File: config.mk
export PLATFORM = asap7
export DESIGN_NAME = keypad_scan_ctrl_flat
export DESIGN_NICKNAME = d
export VERILOG_FILES = /design/src/rtl/keypad_scan_ctrl_if.sv /design/src/rtl/keypad_scan_ctrl.sv /design/src/flat_wrapper.sv
export SDC_FILE = /design/constraint.sdc
export NUM_CORES = 1
export LEC_CHECK = 0
export CAP_MARGIN = 40
export CORE_MARGIN = 1
export CORE_UTILIZATION = 37
export CORNER = BC
export DETAILED_ROUTE_END_ITERATION = 16
export DONT_BUFFER_PORTS = 1
export HOLD_SLACK_MARGIN = 2.0
export SKIP_LAST_GASP = 1
export SLEW_MARGIN = 20
export SYNTH_ARGS = -nofsm -noshare
export SYNTH_HDL_FRONTEND = slang
export SYNTH_SLANG_ARGS = --single-unit
export TNS_END_PERCENT = 5
File: constraint.sdc
# times in ps, capacitances in fF
create_clock -name clock -period 260 [get_ports clock]
set_input_delay 13 -clock clock [delete_from_list [all_inputs] [get_ports clock]]
set_output_delay 13 -clock clock [all_outputs]
set_load 10 [all_outputs]
File: src/rtl/keypad_scan_ctrl_if.sv
// Key delivery channel between the keypad scanner (master) and the processor (slave).
// key_valid rises with key_code loaded and holds both until a one-cycle key_ack; ack with key_valid low is ignored.
interface keypad_scan_ctrl_if;
  logic [3:0] key_code;
  logic       key_valid;
  logic       key_ack;
  logic       overflow;

  modport master (output key_code, output key_valid, output overflow, input key_ack);
  modport slave  (input key_code, input key_valid, input overflow, output key_ack);
endinterface

File: src/rtl/keypad_scan_ctrl.sv
// 3x4 keypad scanner with press/release debounce and valid/ack key delivery.
// Optional auto-repeat of a held key is built when KEYPAD_AUTOREPEAT_EN is defined.
module keypad_scan_ctrl #(
  parameter int CLK_DIV        = 500000,
  parameter int SETTLE         = 2,
  parameter int DEBOUNCE_TICKS = 4,
  parameter int REPEAT_DELAY   = 100,
  parameter int REPEAT_PERIOD  = 20
) (
  input  logic               clock,
  input  logic               reset,
  input  logic [2:0]         cols,
  output logic [3:0]         rows,
  output logic [1:0]         fsm_state,
  keypad_scan_ctrl_if.master key
);

  typedef enum logic [1:0] {
    SCAN     = 2'd0,
    DB_PRESS = 2'd1,
    HELD     = 2'd2,
    DB_REL   = 2'd3
  } state_t;

  localparam int DW = $clog2(CLK_DIV);
  localparam int M1 = (SETTLE > DEBOUNCE_TICKS) ? SETTLE : DEBOUNCE_TICKS;
  localparam int M2 = (REPEAT_DELAY > REPEAT_PERIOD) ? REPEAT_DELAY : REPEAT_PERIOD;
  localparam int CNT_MAX = (M1 > M2) ? M1 : M2;
  localparam int CW = $clog2(CNT_MAX + 1);

  state_t         state_q, state_d;
  logic [DW-1:0]  div_cnt;
  logic [CW-1:0]  cnt;
  logic [1:0]     row_q;
  logic [2:0]     pat_q;
  logic [3:0]     code_q;
  logic           tick, all_high, one_low, settle_done, db_done, pat_match;
  logic           latch, row_adv, cnt_clr, cnt_inc, emit;

  assign tick        = (div_cnt == DW'(CLK_DIV - 1));
  assign all_high    = (cols == 3'b111);
  assign one_low     = (cols == 3'b110) || (cols == 3'b101) || (cols == 3'b011);
  assign settle_done = (cnt == CW'(SETTLE - 1));
  assign db_done     = (cnt == CW'(DEBOUNCE_TICKS - 1));
  assign pat_match   = (cols == pat_q);
  assign fsm_state   = state_q;

`ifdef KEYPAD_AUTOREPEAT_EN
  logic rep_first;
  logic rep_hit;
  assign rep_hit = rep_first ? (cnt == CW'(REPEAT_DELAY - 1)) : (cnt == CW'(REPEAT_PERIOD - 1));
`endif

  // Row 3 holds '*', '0', '#' in column order.
  function automatic logic [3:0] map_key(input logic [1:0] r, input logic [2:0] c);
    logic [3:0] ci;
    ci = (c == 3'b110) ? 4'd0 : (c == 3'b101) ? 4'd1 : 4'd2;
    case (r)
      2'd0:    map_key = 4'd1 + ci;
      2'd1:    map_key = 4'd4 + ci;
      2'd2:    map_key = 4'd7 + ci;
      default: map_key = (ci == 4'd0) ? 4'd10 : (ci == 4'd1) ? 4'd0 : 4'd11;
    endcase
  endfunction

  always_ff @(posedge clock or negedge reset) begin
    if (!reset) state_q <= SCAN;
    else        state_q <= state_d;
  end

  always_comb begin
    state_d = state_q;
    if (tick) begin
      case (state_q)
        SCAN:     if (settle_done && one_low) state_d = DB_PRESS;
        DB_PRESS: if (!pat_match) state_d = SCAN;
                  else if (db_done) state_d = HELD;
        HELD:     if (all_high) state_d = DB_REL;
        default:  if (!all_high) state_d = HELD;
                  else if (db_done) state_d = SCAN;
      endcase
    end
  end

  always_comb begin
    latch   = 1'b0;
    row_adv = 1'b0;
    cnt_clr = 1'b0;
    cnt_inc = 1'b0;
    emit    = 1'b0;
    if (tick) begin
      case (state_q)
        SCAN: begin
          if (!settle_done) cnt_inc = 1'b1;
          else begin
            cnt_clr = 1'b1;
            if (one_low) latch = 1'b1;
            else         row_adv = 1'b1;
          end
        end
        DB_PRESS: begin
          if (!pat_match) cnt_clr = 1'b1;
          else if (db_done) begin
            emit    = 1'b1;
            cnt_clr = 1'b1;
          end else cnt_inc = 1'b1;
        end
        HELD: begin
          if (all_high) cnt_clr = 1'b1;
`ifdef KEYPAD_AUTOREPEAT_EN
          else if (rep_hit) begin
            emit    = 1'b1;
            cnt_clr = 1'b1;
          end else cnt_inc = 1'b1;
`endif
        end
        default: begin
          if (!all_high) cnt_clr = 1'b1;
          else if (db_done) begin
            cnt_clr = 1'b1;
            row_adv = 1'b1;
          end else cnt_inc = 1'b1;
        end
      endcase
    end
  end

  always_ff @(posedge clock or negedge reset) begin
    if (!reset) begin
      div_cnt       <= '0;
      cnt           <= '0;
      row_q         <= 2'd0;
      rows          <= 4'b1110;
      pat_q         <= 3'b111;
      code_q        <= 4'hD;
      key.key_code  <= 4'hD;
      key.key_valid <= 1'b0;
      key.overflow  <= 1'b0;
    end else begin
      div_cnt <= tick ? '0 : div_cnt + 1'b1;
      if (cnt_clr)      cnt <= '0;
      else if (cnt_inc) cnt <= cnt + 1'b1;
      // Rotating the single zero keeps exactly one row driven, including the 3->0 wrap.
      if (row_adv) begin
        row_q <= row_q + 2'd1;
        rows  <= {rows[2:0], rows[3]};
      end
      if (latch) begin
        pat_q  <= cols;
        code_q <= map_key(row_q, cols);
      end
      if (emit) begin
        if (!key.key_valid || key.key_ack) begin
          key.key_code  <= code_q;
          key.key_valid <= 1'b1;
          if (key.key_valid) key.overflow <= 1'b0;
        end else begin
          key.overflow <= 1'b1;
        end
      end else if (key.key_ack && key.key_valid) begin
        key.key_valid <= 1'b0;
        key.key_code  <= 4'hD;
        key.overflow  <= 1'b0;
      end
    end
  end

`ifdef KEYPAD_AUTOREPEAT_EN
  always_ff @(posedge clock or negedge reset) begin
    if (!reset)                  rep_first <= 1'b1;
    else if (state_q != HELD)    rep_first <= 1'b1;
    else if (emit)               rep_first <= 1'b0;
  end
`endif

endmodule
File: src/flat_wrapper.sv
// flat-port wrapper written by rule: the top's interface ports become plain ports
module keypad_scan_ctrl_flat 
#(
  parameter int CLK_DIV        = 500000,
  parameter int SETTLE         = 2,
  parameter int DEBOUNCE_TICKS = 4,
  parameter int REPEAT_DELAY   = 100,
  parameter int REPEAT_PERIOD  = 20
)
  (clock, reset, cols, rows, fsm_state, key_key_code, key_key_valid, key_overflow, key_key_ack);
  keypad_scan_ctrl_if key_i ();
  input  logic clock;
  input  logic reset;
  input  logic [2:0] cols;
  output logic [3:0] rows;
  output logic [1:0] fsm_state;
  output wire logic [$bits(key_i.key_code)-1:0] key_key_code;
  output wire logic [$bits(key_i.key_valid)-1:0] key_key_valid;
  output wire logic [$bits(key_i.overflow)-1:0] key_overflow;
  input wire logic [$bits(key_i.key_ack)-1:0] key_key_ack;
  assign key_key_code = key_i.key_code;
  assign key_key_valid = key_i.key_valid;
  assign key_overflow = key_i.overflow;
  assign key_i.key_ack = key_key_ack;
  keypad_scan_ctrl #(.CLK_DIV(CLK_DIV), .SETTLE(SETTLE), .DEBOUNCE_TICKS(DEBOUNCE_TICKS), .REPEAT_DELAY(REPEAT_DELAY), .REPEAT_PERIOD(REPEAT_PERIOD)) u_core (.clock(clock), .reset(reset), .cols(cols), .rows(rows), .fsm_state(fsm_state), .key(key_i));
endmodule
File: asap7_excerpts/config.mk
# From asap7/config.mk (excerpt)
# A value set with ?= is a default, which the design's own settings replace.
export DONT_USE_CELLS          = *x1p*_ASAP7* *xp*_ASAP7*
export DONT_USE_CELLS          += SDF* ICG*
export PLACE_DENSITY ?= 0.60
export MIN_ROUTING_LAYER       ?= M2
export MIN_CLK_ROUTING_LAYER   ?= M4
export MAX_ROUTING_LAYER       ?= M7
File: asap7_excerpts/tech.lef
# From asap7/lef/asap7_tech_1x_201209.lef (excerpt)
LAYER M1
  TYPE ROUTING ;
  DIRECTION VERTICAL ;
  PITCH 0.036 ;
  WIDTH 0.018 ;
END M1
LAYER M2
  TYPE ROUTING ;
  DIRECTION HORIZONTAL ;
  WIDTH 0.018 ;
  PITCH 0.045 0.036 ;
END M2
LAYER M3
  TYPE ROUTING ;
  DIRECTION VERTICAL ;
  PITCH 0.036 ;
  WIDTH 0.018 ;
END M3
LAYER M4
  TYPE ROUTING ;
  DIRECTION HORIZONTAL ;
  PITCH 0.048 ;
  WIDTH 0.024 ;
END M4
LAYER M5
  TYPE ROUTING ;
  DIRECTION VERTICAL ;
  PITCH 0.048 ;
  WIDTH 0.024 ;
END M5
LAYER M6
  TYPE ROUTING ;
  DIRECTION HORIZONTAL ;
  PITCH 0.064 ;
  WIDTH 0.032 ;
END M6
LAYER M7
  TYPE ROUTING ;
  DIRECTION VERTICAL ;
  PITCH 0.064 ;
  WIDTH 0.032 ;
  TYPE ROUTING ;
  DIRECTION VERTICAL ;
END M7
# From asap7/lef/asap7sc7p5t_28_R_1x_220121a.lef (excerpt)
SITE asap7sc7p5t
  CLASS CORE ;
  SIZE 0.054 BY 0.270 ;
END asap7sc7p5t
File: asap7_excerpts/setRC.tcl
# From asap7/setRC.tcl (excerpt)
# Resistance in kohm and capacitance in fF, per um of wire. Final timing uses extracted values instead.
set_layer_rc -layer M2 -resistance 4.62311E-02 -capacitance 1.84542E-01
set_layer_rc -layer M3 -resistance 3.63251E-02 -capacitance 1.53955E-01
set_layer_rc -layer M4 -resistance 2.03083E-02 -capacitance 1.89434E-01
set_layer_rc -layer M5 -resistance 1.93005E-02 -capacitance 1.71593E-01
set_layer_rc -layer M6 -resistance 1.18619E-02 -capacitance 1.76146E-01
set_layer_rc -layer M7 -resistance 1.25311E-02 -capacitance 1.47030E-01
set_wire_rc -signal -resistance 3.23151E-02 -capacitance 1.73323E-01
set_wire_rc -clock -resistance 5.13971E-02 -capacitance 1.44549E-01
File: asap7_excerpts/cells.lib
/* Excerpt of the cell library that the flow read, with its values unchanged. It holds, for a
   selection of cell families, the type with the most instances after synthesis of the first run. It
   also covers part of the worst setup path after synthesis of the first run. Some of that path's
   arcs have their delay table, with only the index points near the path's slews and loads. Of an
   arc's conditions, only those that set its delay on the path are kept. All files have the units
   and conditions of the first. Everything else is left out. */
/* asap7/lib/NLDM/asap7sc7p5t_AO_RVT_FF_nldm_211120.lib.gz */
library (asap7sc7p5t_AO_RVT_FF_nldm_211120) {
  delay_model : table_lookup;
  capacitive_load_unit (1,ff);
  leakage_power_unit : "1pW";
  time_unit : "1ps";
  voltage_unit : "1V";
  nom_temperature : 0;
  nom_voltage : 0.77;
  operating_conditions (PVT_0P77V_0C) {
    process : 1;
    temperature : 0;
    voltage : 0.77;
  }
  lu_table_template (delay_template_7x7_x1) {
    variable_1 : input_net_transition;
    variable_2 : total_output_net_capacitance;
  }
  cell (AO221x1_ASAP7_75t_R) {
    area : 0.1458;
    pin (Y) {
      direction : output;
      function : "(A1 * A2) + (B1 * B2) + (C)";
      timing () {
        related_pin : "B2";
        timing_sense : positive_unate;
        timing_type : combinational;
        when : "(A1 * !A2 * B1 * !C)";
        cell_rise (delay_template_7x7_x1) {
          index_1 ("20, 40");
          index_2 ("0.72, 1.44");
          values ( \
            "19.414, 21.9975", \
            "22.0427, 24.713" \
          );
        }
      }
    }
    pin (A1) {
      direction : input;
      capacitance : 0.524398;
    }
    pin (A2) {
      direction : input;
      capacitance : 0.490212;
    }
    pin (B1) {
      direction : input;
      capacitance : 0.570435;
    }
    pin (B2) {
      direction : input;
      capacitance : 0.537586;
    }
    pin (C) {
      direction : input;
      capacitance : 0.534412;
    }
  }
}
/* asap7/lib/NLDM/asap7sc7p5t_INVBUF_RVT_FF_nldm_220122.lib.gz */
library (asap7sc7p5t_INVBUF_RVT_FF_nldm_211120) {
  lu_table_template (delay_template_7x7_x1) {
    variable_1 : input_net_transition;
    variable_2 : total_output_net_capacitance;
  }
  cell (BUFx6f_ASAP7_75t_R) {
    area : 0.1458;
    pin (Y) {
      direction : output;
      function : "A";
      timing () {
        related_pin : "A";
        timing_sense : positive_unate;
        timing_type : combinational;
        cell_rise (delay_template_7x7_x1) {
          index_1 ("10, 20, 40");
          index_2 ("2.88, 5.76");
          values ( \
            "12.7552, 14.4453", \
            "15.2904, 17.0001", \
            "18.7636, 20.5212" \
          );
        }
      }
    }
    pin (A) {
      direction : input;
      capacitance : 1.33316;
    }
  }
  cell (INVx1_ASAP7_75t_R) {
    area : 0.04374;
    leakage_power () {
      value : 32.6162;
    }
    pin (Y) {
      direction : output;
      function : "!A";
      timing () {
        related_pin : "A";
        timing_sense : negative_unate;
        timing_type : combinational;
        cell_rise (delay_template_7x7_x1) {
          index_1 ("20, 40");
          index_2 ("5.76, 11.52, 23.04");
          values ( \
            "23.6779, 38.7117, 68.7532", \
            "30.6086, 45.8807, 76.0423" \
          );
        }
      }
    }
    pin (A) {
      direction : input;
      capacitance : 0.683716;
    }
  }
}
/* asap7/lib/NLDM/asap7sc7p5t_OA_RVT_FF_nldm_211120.lib.gz */
library (asap7sc7p5t_OA_RVT_FF_nldm_211120) {
  lu_table_template (delay_template_7x7_x1) {
    variable_1 : input_net_transition;
    variable_2 : total_output_net_capacitance;
  }
  cell (OA21x2_ASAP7_75t_R) {
    area : 0.10206;
    pin (Y) {
      direction : output;
      function : "(A1 * B) + (A2 * B)";
      timing () {
        related_pin : "A2";
        timing_sense : positive_unate;
        timing_type : combinational;
        cell_rise (delay_template_7x7_x1) {
          index_1 ("5, 10");
          index_2 ("1.44, 2.88");
          values ( \
            "15.2143, 17.7537", \
            "16.5926, 19.1316" \
          );
        }
      }
    }
    pin (A1) {
      direction : input;
      capacitance : 0.618357;
    }
    pin (A2) {
      direction : input;
      capacitance : 0.64849;
    }
    pin (B) {
      direction : input;
      capacitance : 0.636321;
    }
  }
}
/* asap7/lib/NLDM/asap7sc7p5t_SIMPLE_RVT_FF_nldm_211120.lib.gz */
library (asap7sc7p5t_SIMPLE_RVT_FF_nldm_250407) {
  lu_table_template (delay_template_7x7) {
    variable_1 : input_net_transition;
    variable_2 : total_output_net_capacitance;
  }
  cell (AND2x2_ASAP7_75t_R) {
    area : 0.08748;
    cell_leakage_power : 91.3895;
    leakage_power () {
      value : 91.3895;
    }
    pin (Y) {
      direction : output;
      function : "(A * B)";
    }
    pin (A) {
      direction : input;
      capacitance : 0.565527;
    }
    pin (B) {
      direction : input;
      capacitance : 0.577011;
    }
  }
  cell (AND4x2_ASAP7_75t_R) {
    area : 0.11664;
    pin (Y) {
      direction : output;
      function : "(A * B * C * D)";
      timing () {
        related_pin : "D";
        timing_sense : positive_unate;
        timing_type : combinational;
        cell_rise (delay_template_7x7) {
          index_1 ("5, 10");
          index_2 ("1.44, 2.88, 5.76");
          values ( \
            "26.2911, 29.5639, 34.8911", \
            "26.9154, 30.1883, 35.5136" \
          );
        }
      }
    }
    pin (A) {
      direction : input;
      capacitance : 0.656848;
    }
    pin (B) {
      direction : input;
      capacitance : 0.613642;
    }
    pin (C) {
      direction : input;
      capacitance : 0.611367;
    }
    pin (D) {
      direction : input;
      capacitance : 0.629098;
    }
  }
  cell (AND5x1_ASAP7_75t_R) {
    area : 0.11664;
    pin (Y) {
      direction : output;
      function : "(A * B * C * D * E)";
      timing () {
        related_pin : "A";
        timing_sense : positive_unate;
        timing_type : combinational;
        cell_rise (delay_template_7x7) {
          index_1 ("40, 80");
          index_2 ("5.76, 11.52");
          values ( \
            "46.6316, 62.6199", \
            "52.1097, 68.4059" \
          );
        }
      }
    }
    pin (A) {
      direction : input;
      capacitance : 0.565781;
    }
    pin (B) {
      direction : input;
      capacitance : 0.521039;
    }
    pin (C) {
      direction : input;
      capacitance : 0.519626;
    }
    pin (D) {
      direction : input;
      capacitance : 0.519304;
    }
    pin (E) {
      direction : input;
      capacitance : 0.560405;
    }
  }
}
/* asap7/lib/NLDM/asap7sc7p5t_SEQ_RVT_FF_nldm_220123.lib */
library (asap7sc7p5t_SEQ_RVT_FF_nldm_220123) {
  lu_table_template (delay_template_7x7) {
    variable_1 : input_net_transition;
    variable_2 : total_output_net_capacitance;
  }
  cell (DFFASRHQNx1_ASAP7_75t_R) {
    area : 0.37908;
    leakage_power () {
      value : 190.671;
    }
    pin (QN) {
      direction : output;
      function : "IQN";
      timing () {
        related_pin : "CLK";
        timing_sense : non_unate;
        timing_type : rising_edge;
        cell_fall (delay_template_7x7) {
          index_1 ("5, 10");
          index_2 ("2.88, 5.76, 11.52");
          values ( \
            "46.7566, 56.3899, 71.9257", \
            "48.2945, 57.9249, 73.4601" \
          );
        }
      }
    }
    pin (CLK) {
      direction : input;
      capacitance : 0.503152;
    }
    pin (D) {
      direction : input;
      capacitance : 0.623429;
    }
    pin (RESETN) {
      direction : input;
      capacitance : 0.802909;
    }
    pin (SETN) {
      direction : input;
      capacitance : 1.16446;
    }
    ff (IQN,IQNN) {
      clear : "!SETN";
      clocked_on : "CLK";
      next_state : "!D";
      preset : "!RESETN";
    }
  }
}
Yosys cells after proc, flatten, opt, wreduce, memory -nomap -nowiden
Index checks and enable logic that the tools add are counted.
- register bits: 47
- input port bits: 6
- output and inout port bits: 12
- word-level logic and storage cells: 99
- add/sub/neg operators: 6
- equal/unequal tests: 19
- mux-type cells: 49
- reduce and logical (&&, ||, !) cells: 15
- operators by type and width (kind ; count):
    two-way mux 1 bit ; 28
    two-way mux 4 bit ; 6
    adder 19 x 1 -> 19 bit, second input constant ; 1
    == test 19 bit, second input constant ; 1
    two-way mux 19 bit ; 1
    two-way mux 2 bit ; 7
    two-way mux 7 bit ; 2
    one-hot mux 4 bit (3 select lines) ; 1
    == test 3 bit, second input constant ; 3
    adder 3 x 4 -> 4 bit, first input constant ; 2
    adder 7 x 1 -> 7 bit, second input constant ; 1
    == test 7 x 1 -> 1 bit, second input constant ; 1
    == test 7 x 2 -> 1 bit, second input constant ; 1
    != test 3 x 2 -> 1 bit, second input constant ; 2
    one-hot mux 1 bit (3 select lines) ; 2
    one-hot mux 2 bit (3 select lines) ; 1
    != test 5 bit, second input constant ; 1
    AND reduction 5 bit ; 1
    adder 1 x 4 -> 4 bit, first input constant ; 1
    == test 2 x 1 -> 1 bit, second input constant ; 2
    == test 2 bit, second input constant ; 2
    == test 4 x 1 -> 1 bit, second input constant ; 1
    zero test 2 bit ; 2
    zero test 4 bit ; 1
    12 further kinds ; 18

Longest topological paths before layout
Gate-level depths: netlist of the first run.
- depth in word-level cells: 7
- mapped depth: 7
- mapped depth without buffers: 5

Worst setup path after synthesis of the first run
OpenSTA, ideal clock, no wires.
- kind: flip-flop to flip-flop
- from: reg u_core.state_q[0] (netlist: u_core.fsm_state[0])
- to: reg u_core.cnt[4]
- library setup time: 14.6 ps
- arrival: 219.4 ps
- data required time: 245.4 ps
- slack: 26.0 ps
- cell stages (with the launch flop): 7
- buffers on the path: 1
- period minus slack after synthesis: 234.0 ps
- cells stage by stage: DFFASRHQNx1 -> INVx1 -> AND5x1 -> AO221x1 -> BUFx6f -> AND4x2 -> OA21x2
- word-level cells in the longest chain between the ends: 4
- elaborated cells on any way between the ends: 9
- those cells by class: eq/ne (2); mux (5); reduce/logical (2)
- ends and longest elaborated chain (what ; line ; RTL):
    start: declaration ; keypad_scan_ctrl.sv:31 ; state_t state_q, state_d;
    start signal: assignment ; keypad_scan_ctrl.sv:68 ; else state_q <= state_d;
    == test 2 bit (tied with other cells) ; keypad_scan_ctrl.sv:92 ; case (state_q)
    one-hot mux 1 bit (3 select lines) ; keypad_scan_ctrl.sv:92 ;
    two-way mux 1 bit ; keypad_scan_ctrl.sv:91 ; if (tick) begin
    two-way mux 7 bit / nonzero test 2 bit (equally long branches) ; -- ;
    end signal: assignment ; keypad_scan_ctrl.sv:142 ; else if (cnt_inc) cnt <= cnt + 1'b1;
    end: declaration ; keypad_scan_ctrl.sv:33 ; logic [CW-1:0] cnt;
Parallel ways exist; a longest one is shown, timed or not.
A chain may end at the register's enable or synchronous reset.

Worst setup path in the final report of the first run
- from: reg u_core.div_cnt[0]
- to: reg u_core.state_q[0] (netlist: u_core.fsm_state[0])
- word-level cells in the longest chain between the ends: 2
- ends and longest elaborated chain (what ; line ; RTL):
    start: declaration ; keypad_scan_ctrl.sv:32 ; logic [DW-1:0] div_cnt;
    start signal: assignment ; keypad_scan_ctrl.sv:140 ; div_cnt <= tick ? '0 : div_cnt + 1'b1;
    == test 19 bit ; keypad_scan_ctrl.sv:40 ; assign tick = (div_cnt == DW'(CLK_DIV - 1));
    AND reduction 5 bit (no line) ; -- ;
Every way passes these cells.

The excerpt's cells in the synthesized netlist of the first run
- cells by type (cell type ; count ; area (um2)):
    DFFASRHQNx1 ; 47 ; 17.817
    INVx1 ; 40 ; 1.750
    AND2x2 ; 16 ; 1.400
    OA21x2 ; 15 ; 1.531
    AND5x1 ; 7 ; 0.816
    BUFx6f ; 3 ; 0.437
    AO221x1 ; 2 ; 0.292
    AND4x2 ; 1 ; 0.117
    types not in the excerpt (27) ; 149 ; 16.621
    total ; 280 ; 40.780

Slew, load and delay along the worst setup path after synthesis of the first run
OpenSTA, ideal clock, no wires.
- kind: flip-flop to flip-flop
- launch clock arrival: 0.0 ps
- arcs (cell type ; timing arc ; edge in and out ; slew at the input (ps) ; output load (fF) ; cell delay (ps)):
    DFFASRHQNx1 ; CLK -> QN ; rise -> fall ; 0.0 ; 4.08 ; 49.2
    INVx1 ; A -> Y ; fall -> rise ; 32.5 ; 11.64 ; 43.5
    AND5x1 ; A -> Y ; rise -> rise ; 72.4 ; 4.68 ; 48.0
    AO221x1 ; B2 -> Y ; rise -> rise ; 35.8 ; 1.33 ; 23.7
    BUFx6f ; A -> Y ; rise -> rise ; 13.3 ; 5.02 ; 14.9
    AND4x2 ; D -> Y ; rise -> rise ; 8.5 ; 0.65 ; 24.9
    OA21x2 ; A2 -> Y ; rise -> rise ; 9.6 ; 0.62 ; 15.0
- arrival: 219.4 ps
- data required time: 245.4 ps
- slack: 26.0 ps

==> results.json, run 1 <==
{
  "coreArea_um2": 107,
  "postSynthAreaPerCell_um2": 0.146,
  "finalClockSkew_ps": 3.87,
  "grt_pass1_wl_um": 1190,
  "rsz0062_at_grt": "false",
  "viasPerCell": 6.79,
  "cp_cell_sequence": "OR5x1 -> OR4x1 -> OR4x1 -> XNOR2x2",
  "total_power_uw": 367,
  "finalHoldViolCount": 0,
  "htreeDepth": 2,
  "dieArea_um2": 156,
  "crit_top_cell": "OR4x1",
  "outcome": "finished clean",
  "cts_made_buffers": 5,
  "cts_buffer_depth": 2,
  "critPathCaptureType": "flip-flop",
  "clockRootBuffer": "BUFx2",
  "yosys_warnings": 1,
  "io_pins": 18,
  "first_iter_violations": 21,
  "cts.sinks": 47,
  "leakage_uw": 0.0226,
  "ir_drop_mv": 3.45,
  "postCtsHoldBufs": 11,
  "finalWorstSetupSlack_ps": 21.9,
  "overflow": 0,
  "post_cts.resized_instances": 0,
  "ys_types": 35,
  "required_ps": 288,
  "crit_fanout": 10,
  "relSlewSlack_pct": 45.5,
  "cp_data_arrival_time_ps": 266,
  "fin_tns_setup_ps": 0,
  "syn-instance-count": 280,
  "synth_top_cell_area_share_pct": 43.7,
  "syn-cell-area_um2": 40.8,
  "grt_max_degree": 48,
  "dp_hpwl_um": 554,
  "setup_viol": 0,
  "worstSetupStartpointType": "flip-flop",
  "critPathKind": "reg -> reg",
  "synth_seq_cells": 47,
  "fmax_ghz": 4.20,
  "dr.pass1.iters": 4,
  "place_congestion": 0.539,
  "postRouteAntennaNets": 0,
  "drive_above_1_share_pct": 26.5,
  "area_growth_pct": 12.4,
  "clock_latency_ps": 41,
  "synth_top_area_cell": "DFFASRHQNx1",
  "dp_slack_ps": 29.6,
  "synth_top_cells_by_area": "DFFASRHQNx1 44%, INVx1 4.3%, OA21x2 3.8%",
  "critPathTopFamily": "simple AND/OR/NAND/NOR gates",
  "track_usage_pct": 5.98,
  "final_nets": 346,
  "drv_cap": 0,
  "drv_slew": 0,
  "cts.clk_slew.worst_paths_ps": 30,
  "die_w_um": 12.5,
  "min_period_ps": 238,
  "wl_per_cell_um": 1.78,
  "layout_common_cells": "47 x DFFASRHQNx1, 47 x TIEHIx1, 40 x INVx1, 17 x BUFx2",
  "cts_tree": "done",
  "yosysSeqAreaShare_pct": 43.7,
  "routed_wl_um": 740,
  "die_height_um": 12.5,
  "tightest_slew_ps": 174,
  "grt_pass1_vias": 2499,
  "fillerInstances": 567,
  "rows": 38,
  "powerDensity_nw_per_um2": 8000,
  "antenna_cells": 0,
  "worst_path_largest_cell_delay_ps": 61,
  "critPathSlowestCell": "DFFASRHQNx1",
  "cts_post_setup_buffers_inserted": 0,
  "crit_buf_inv": 0,
  "start_util_pct": 38.1,
  "finalCritPeriodShare_pct": 91.6,
  "io_buffer_count": 0,
  "vias": 2825,
  "min_path_type": "in -> reg",
  "drc_errors": 0
}
-- stage by stage --
step / area [um^2] / std cells / hold WS, ps / utilization [%]
after floorplan: 42.8 / 326 / -12.8 / -
after global placement: 44.5 / 398 / -2.93 / 41.7
after detailed placement: 44.5 / 398 / -3.50 / 41.7
after CTS: 45.9 / 416 / 3.74 / 42.9
after global routing: 45.9 / 416 / 4.84 / 42.9
final: 45.9 / 416 / 6.10 / 42.9
-- layout make-up --
| type | count | area (um^2) | area share, % |
|---|---|---|---|
| clock inverters | 1 | 0.0729 | 0.159 |
| clock buffers | 6 | 0.437 | 0.954 |
| tie cells | 47 | 2.06 | 4.48 |
| well taps | 76 | 2.22 | 4.83 |
| inverters | 40 | 1.75 | 3.82 |
| flip-flops and latches | 47 | 17.8 | 38.9 |
| multi-input cells | 185 | 20.4 | 44.6 |
| repair buffers | 14 | 1.06 | 2.32 |
-- cells in the mapped netlist (all sizes together) --
library cell	count
AOI221	2
OA31	2
XNOR2	8
AND5	8
XOR2	8
OR4	13
AO21	20
AND2	16
AOI22	2
NAND3	3
OR5	5
AOI211	1
OA211	6
AO22	1
BUF	7
NOR3	1
OA21	15
OR3	13
OAI21	6
AO211	1
OR2	6
AND4	8
AO221	2
AND3	13
DFFASRHQN	47
NOR2	9
AOI21	8
TIEHI	1
NAND2	7
OA33	1
INV	40
-- where the power goes --
part           total [uW]  internal, uW  switching (uW)
registers             187           182            4.44
logic                62.0          17.6            44.4
clock network         118          33.3            84.7
-- logic make-up after synthesis --
group | count (synthesis) | share of synthesized area [%]
buffers and inverters | 47 | 6.08
other | 1 | 0.107
XOR/XNOR | 16 | 6.29
AO/OA/AOI/OAI | 67 | 19.1
flip-flops | 47 | 43.7
AND/OR/NAND/NOR | 102 | 24.7
-- routing by layer --
layer,GRT usage (%),wire length (um),part of all wire [%]
M4,2.30,62,8.4
M2,13.9,309,42
M7,0,0,0
M3,11.5,353,48
M5,1.68,14,1.9
M6,0,0,0
-- flip-flops by register name (all words and copies together) (netlist names) --
register	cells
u_core.code_q	4
u_core.row_q	2
u_core.key.overflow	1
u_core.pat_q	3
u_core.div_cnt	19
u_core.key.key_code	4
u_core.fsm_state	2
u_core.key.key_valid	1
u_core.cnt	7
u_core.rows	4
-- worst paths after layout --
| path | startpoint | end | slack, ps | cells after the start |
|---|---|---|---|---|
| hold reg to reg | u_core.code_q[1]$_DFFE_PN0P_ | u_core.code_q[1]$_DFFE_PN0P_ | 41 | 1 |
| setup / recovery | u_core.div_cnt[0]$_DFF_PN0_ | u_core.fsm_state[0]$_DFFE_PN0P_ | 22 | 4 |
| max in group asynchronous | reset | u_core.rows[1]$_DFFE_PN1P_ | 177 | 2 |
| setup reg to reg | u_core.div_cnt[0]$_DFF_PN0_ | u_core.fsm_state[0]$_DFFE_PN0P_ | 22 | 4 |
| hold / removal | cols[1] | u_core.code_q[1]$_DFFE_PN0P_ | 6 | 4 |
| min in group asynchronous | reset | u_core.key.key_code[1]$_DFFE_PN0P_ | 10 | 2 |
-- tightest hold or removal path, delay by kind of cell --
family | cells | cell delay, ps
AOI/OAI and AO/OA | 2 | 23
and+or+nand+nor | 2 | 24
Note: power is estimated with default switching activity, not from simulation.
==> inputs of run 2 (changes only) <==
Settings changed: CAP_MARGIN 40 to 10, HOLD_SLACK_MARGIN 2.0 to 12.0, MAX_ROUTING_LAYER set to M5.
==> run 2 against run 1 <==
Maximum frequency is 0.89% higher. Critical endpoint unchanged. Core utilization up 0.68 points. Critical path depth stayed put. Clock-buffer cell count grew 1. Clock skew is 0.078 ps lower. Highest routed layer unchanged.
==> results.json, run 2 (synthesized netlist as in run 1, its figures left out) <==
{
  "rows": 38,
  "powerDensity_nw_per_um2": 8670,
  "ir_drop_mv": 3.41,
  "cp_cell_sequence": "OR5x1 -> OR4x1 -> OR4x1 -> XNOR2x2",
  "dp_hpwl_um": 550,
  "crit_top_cell": "OR4x1",
  "crit_fanout": 10,
  "finalCritPeriodShare_pct": 90.8,
  "drv_cap": 0,
  "clockRootBuffer": "BUFx2",
  "routed_wl_um": 742,
  "cts_post_setup_buffers_inserted": 0,
  "vias": 2789,
  "cts_made_buffers": 5,
  "total_power_uw": 404,
  "min_path_type": "in -> reg",
  "cp_data_arrival_time_ps": 266,
  "required_ps": 290,
  "die_height_um": 12.5,
  "dr_wl_m4_um": 61,
  "clock_latency_ps": 42,
  "top_register": "u_core.div_cnt",
  "leakage_uw": 0.0231,
  "io_buffer_count": 0,
  "overflow": 0,
  "critPathKind": "reg -> reg",
  "place_congestion": 0.606,
  "fin_tns_setup_ps": 0,
  "worstSetupStartpointType": "flip-flop",
  "dieArea_um2": 156,
  "drive_above_1_share_pct": 28.0,
  "reg_top3": "u_core.div_cnt x19, u_core.cnt x7",
  "final_nets": 352,
  "dr.pass1.iters": 4,
  "critPathSlowestCell": "DFFASRHQNx1",
  "fmax_ghz": 4.24,
  "antenna_cells": 0,
  "outcome": "finished clean",
  "coreArea_um2": 107,
  "io_pins": 18,
  "dpl.cell_count": 398,
  "worst_path_largest_cell_delay_ps": 61,
  "drv_slew": 0,
  "area_growth_pct": 14.2,
  "min_period_ps": 236,
  "cts.clk_slew.worst_paths_ps": 32,
  "cts_tree": "done",
  "track_usage_pct": 7.74,
  "m3_length_um": 361,
  "htreeDepth": 2,
  "wl_per_cell_um": 1.75,
  "post_cts.resized_instances": 0,
  "rsz0062_at_grt": "false",
  "largest_reg_flops": 19,
  "finalClockSkew_ps": 3.79,
  "whs_ps": 13.5,
  "postRouteAntennaNets": 0,
  "m2_length_um": 306,
  "die_w_um": 12.5,
  "cts_buffer_depth": 2,
  "setup_viol": 0,
  "relSlewSlack_pct": 45.6,
  "grt_pass1_wl_um": 1190,
  "first_iter_violations": 48,
  "layout_common_cells": "47 x DFFASRHQNx1, 47 x TIEHIx1, 40 x INVx1, 22 x BUFx2",
  "grt_pass1_vias": 2490,
  "finalHoldViolCount": 0,
  "grt_max_degree": 48,
  "tightest_slew_ps": 174,
  "start_util_pct": 38.1,
  "cts.sinks": 47,
  "drc_errors": 0,
  "viasPerCell": 6.59,
  "fin_cells": 423,
  "critPathCaptureType": "flip-flop"
}
run 2: worst paths after layout:
check	start	to	slack (ps)	cells after the start
max reg2reg	u_core.div_cnt[0]$_DFF_PN0_	u_core.fsm_state[0]$_DFFE_PN0P_	24	4
min	cols[0]	u_core.fsm_state[1]$_DFFE_PN0P_	14	4
min in group asynchronous	reset	u_core.key.key_valid$_DFFE_PN0P_	22	3
max	u_core.div_cnt[0]$_DFF_PN0_	u_core.fsm_state[0]$_DFFE_PN0P_	24	4
min reg2reg	u_core.code_q[1]$_DFFE_PN0P_	u_core.code_q[1]$_DFFE_PN0P_	41	1
max in group asynchronous	reset	u_core.rows[1]$_DFFE_PN1P_	166	3
run 2: timing repair:
action,4_1_cts,5_1_grt
hold buffers,16,1
endpoints found under the setup margin,0,0
hold endpoints to repair,59,2
run 2: area by class of cell:
type	instances	area, um^2
inverter	40	1.75
timing repair buffer	20	1.50
clock buffer	7	0.714
tap	76	2.22
clock inverter	1	0.0875
fill	582	60.3
sequential	47	17.8
tie	47	2.06
multi-input combinational	185	20.4
run 2: where the power goes:
part / internal [uW] / switching (uW) / leakage, uW / total [uW]
clock network: 63.6 / 89.9 / 0.000587 / 153
logic: 18.6 / 45.1 / 0.0175 / 63.7
registers: 182 / 4.38 / 0.00508 / 187
total: 265 / 139 / 0.0231 / 404
run 2: worst max-delay path, delay by kind of cell (launching register included):
kind          cells  cell delay [ps]
simple gates      3              138
flops             1               61
xor+xnor          1               22
run 2: routing by layer:
metal	GRT usage, %	share of wire, %
M7	-	0
M6	-	0
M5	1.57	1.8
M4	2.07	8.2
M3	11.6	49
M2	13.9	41
run 2: metrics by stage:
step                worst slack [ps]  utilization [%]  area, um^2
finish                          24.0             43.6        46.6
global route                    17.2             43.6        46.6
CTS                             24.6             43.5        46.5
detailed placement              29.8             41.7        44.5
global placement                32.3             41.7        44.5
floorplan                       26.0                -        42.8
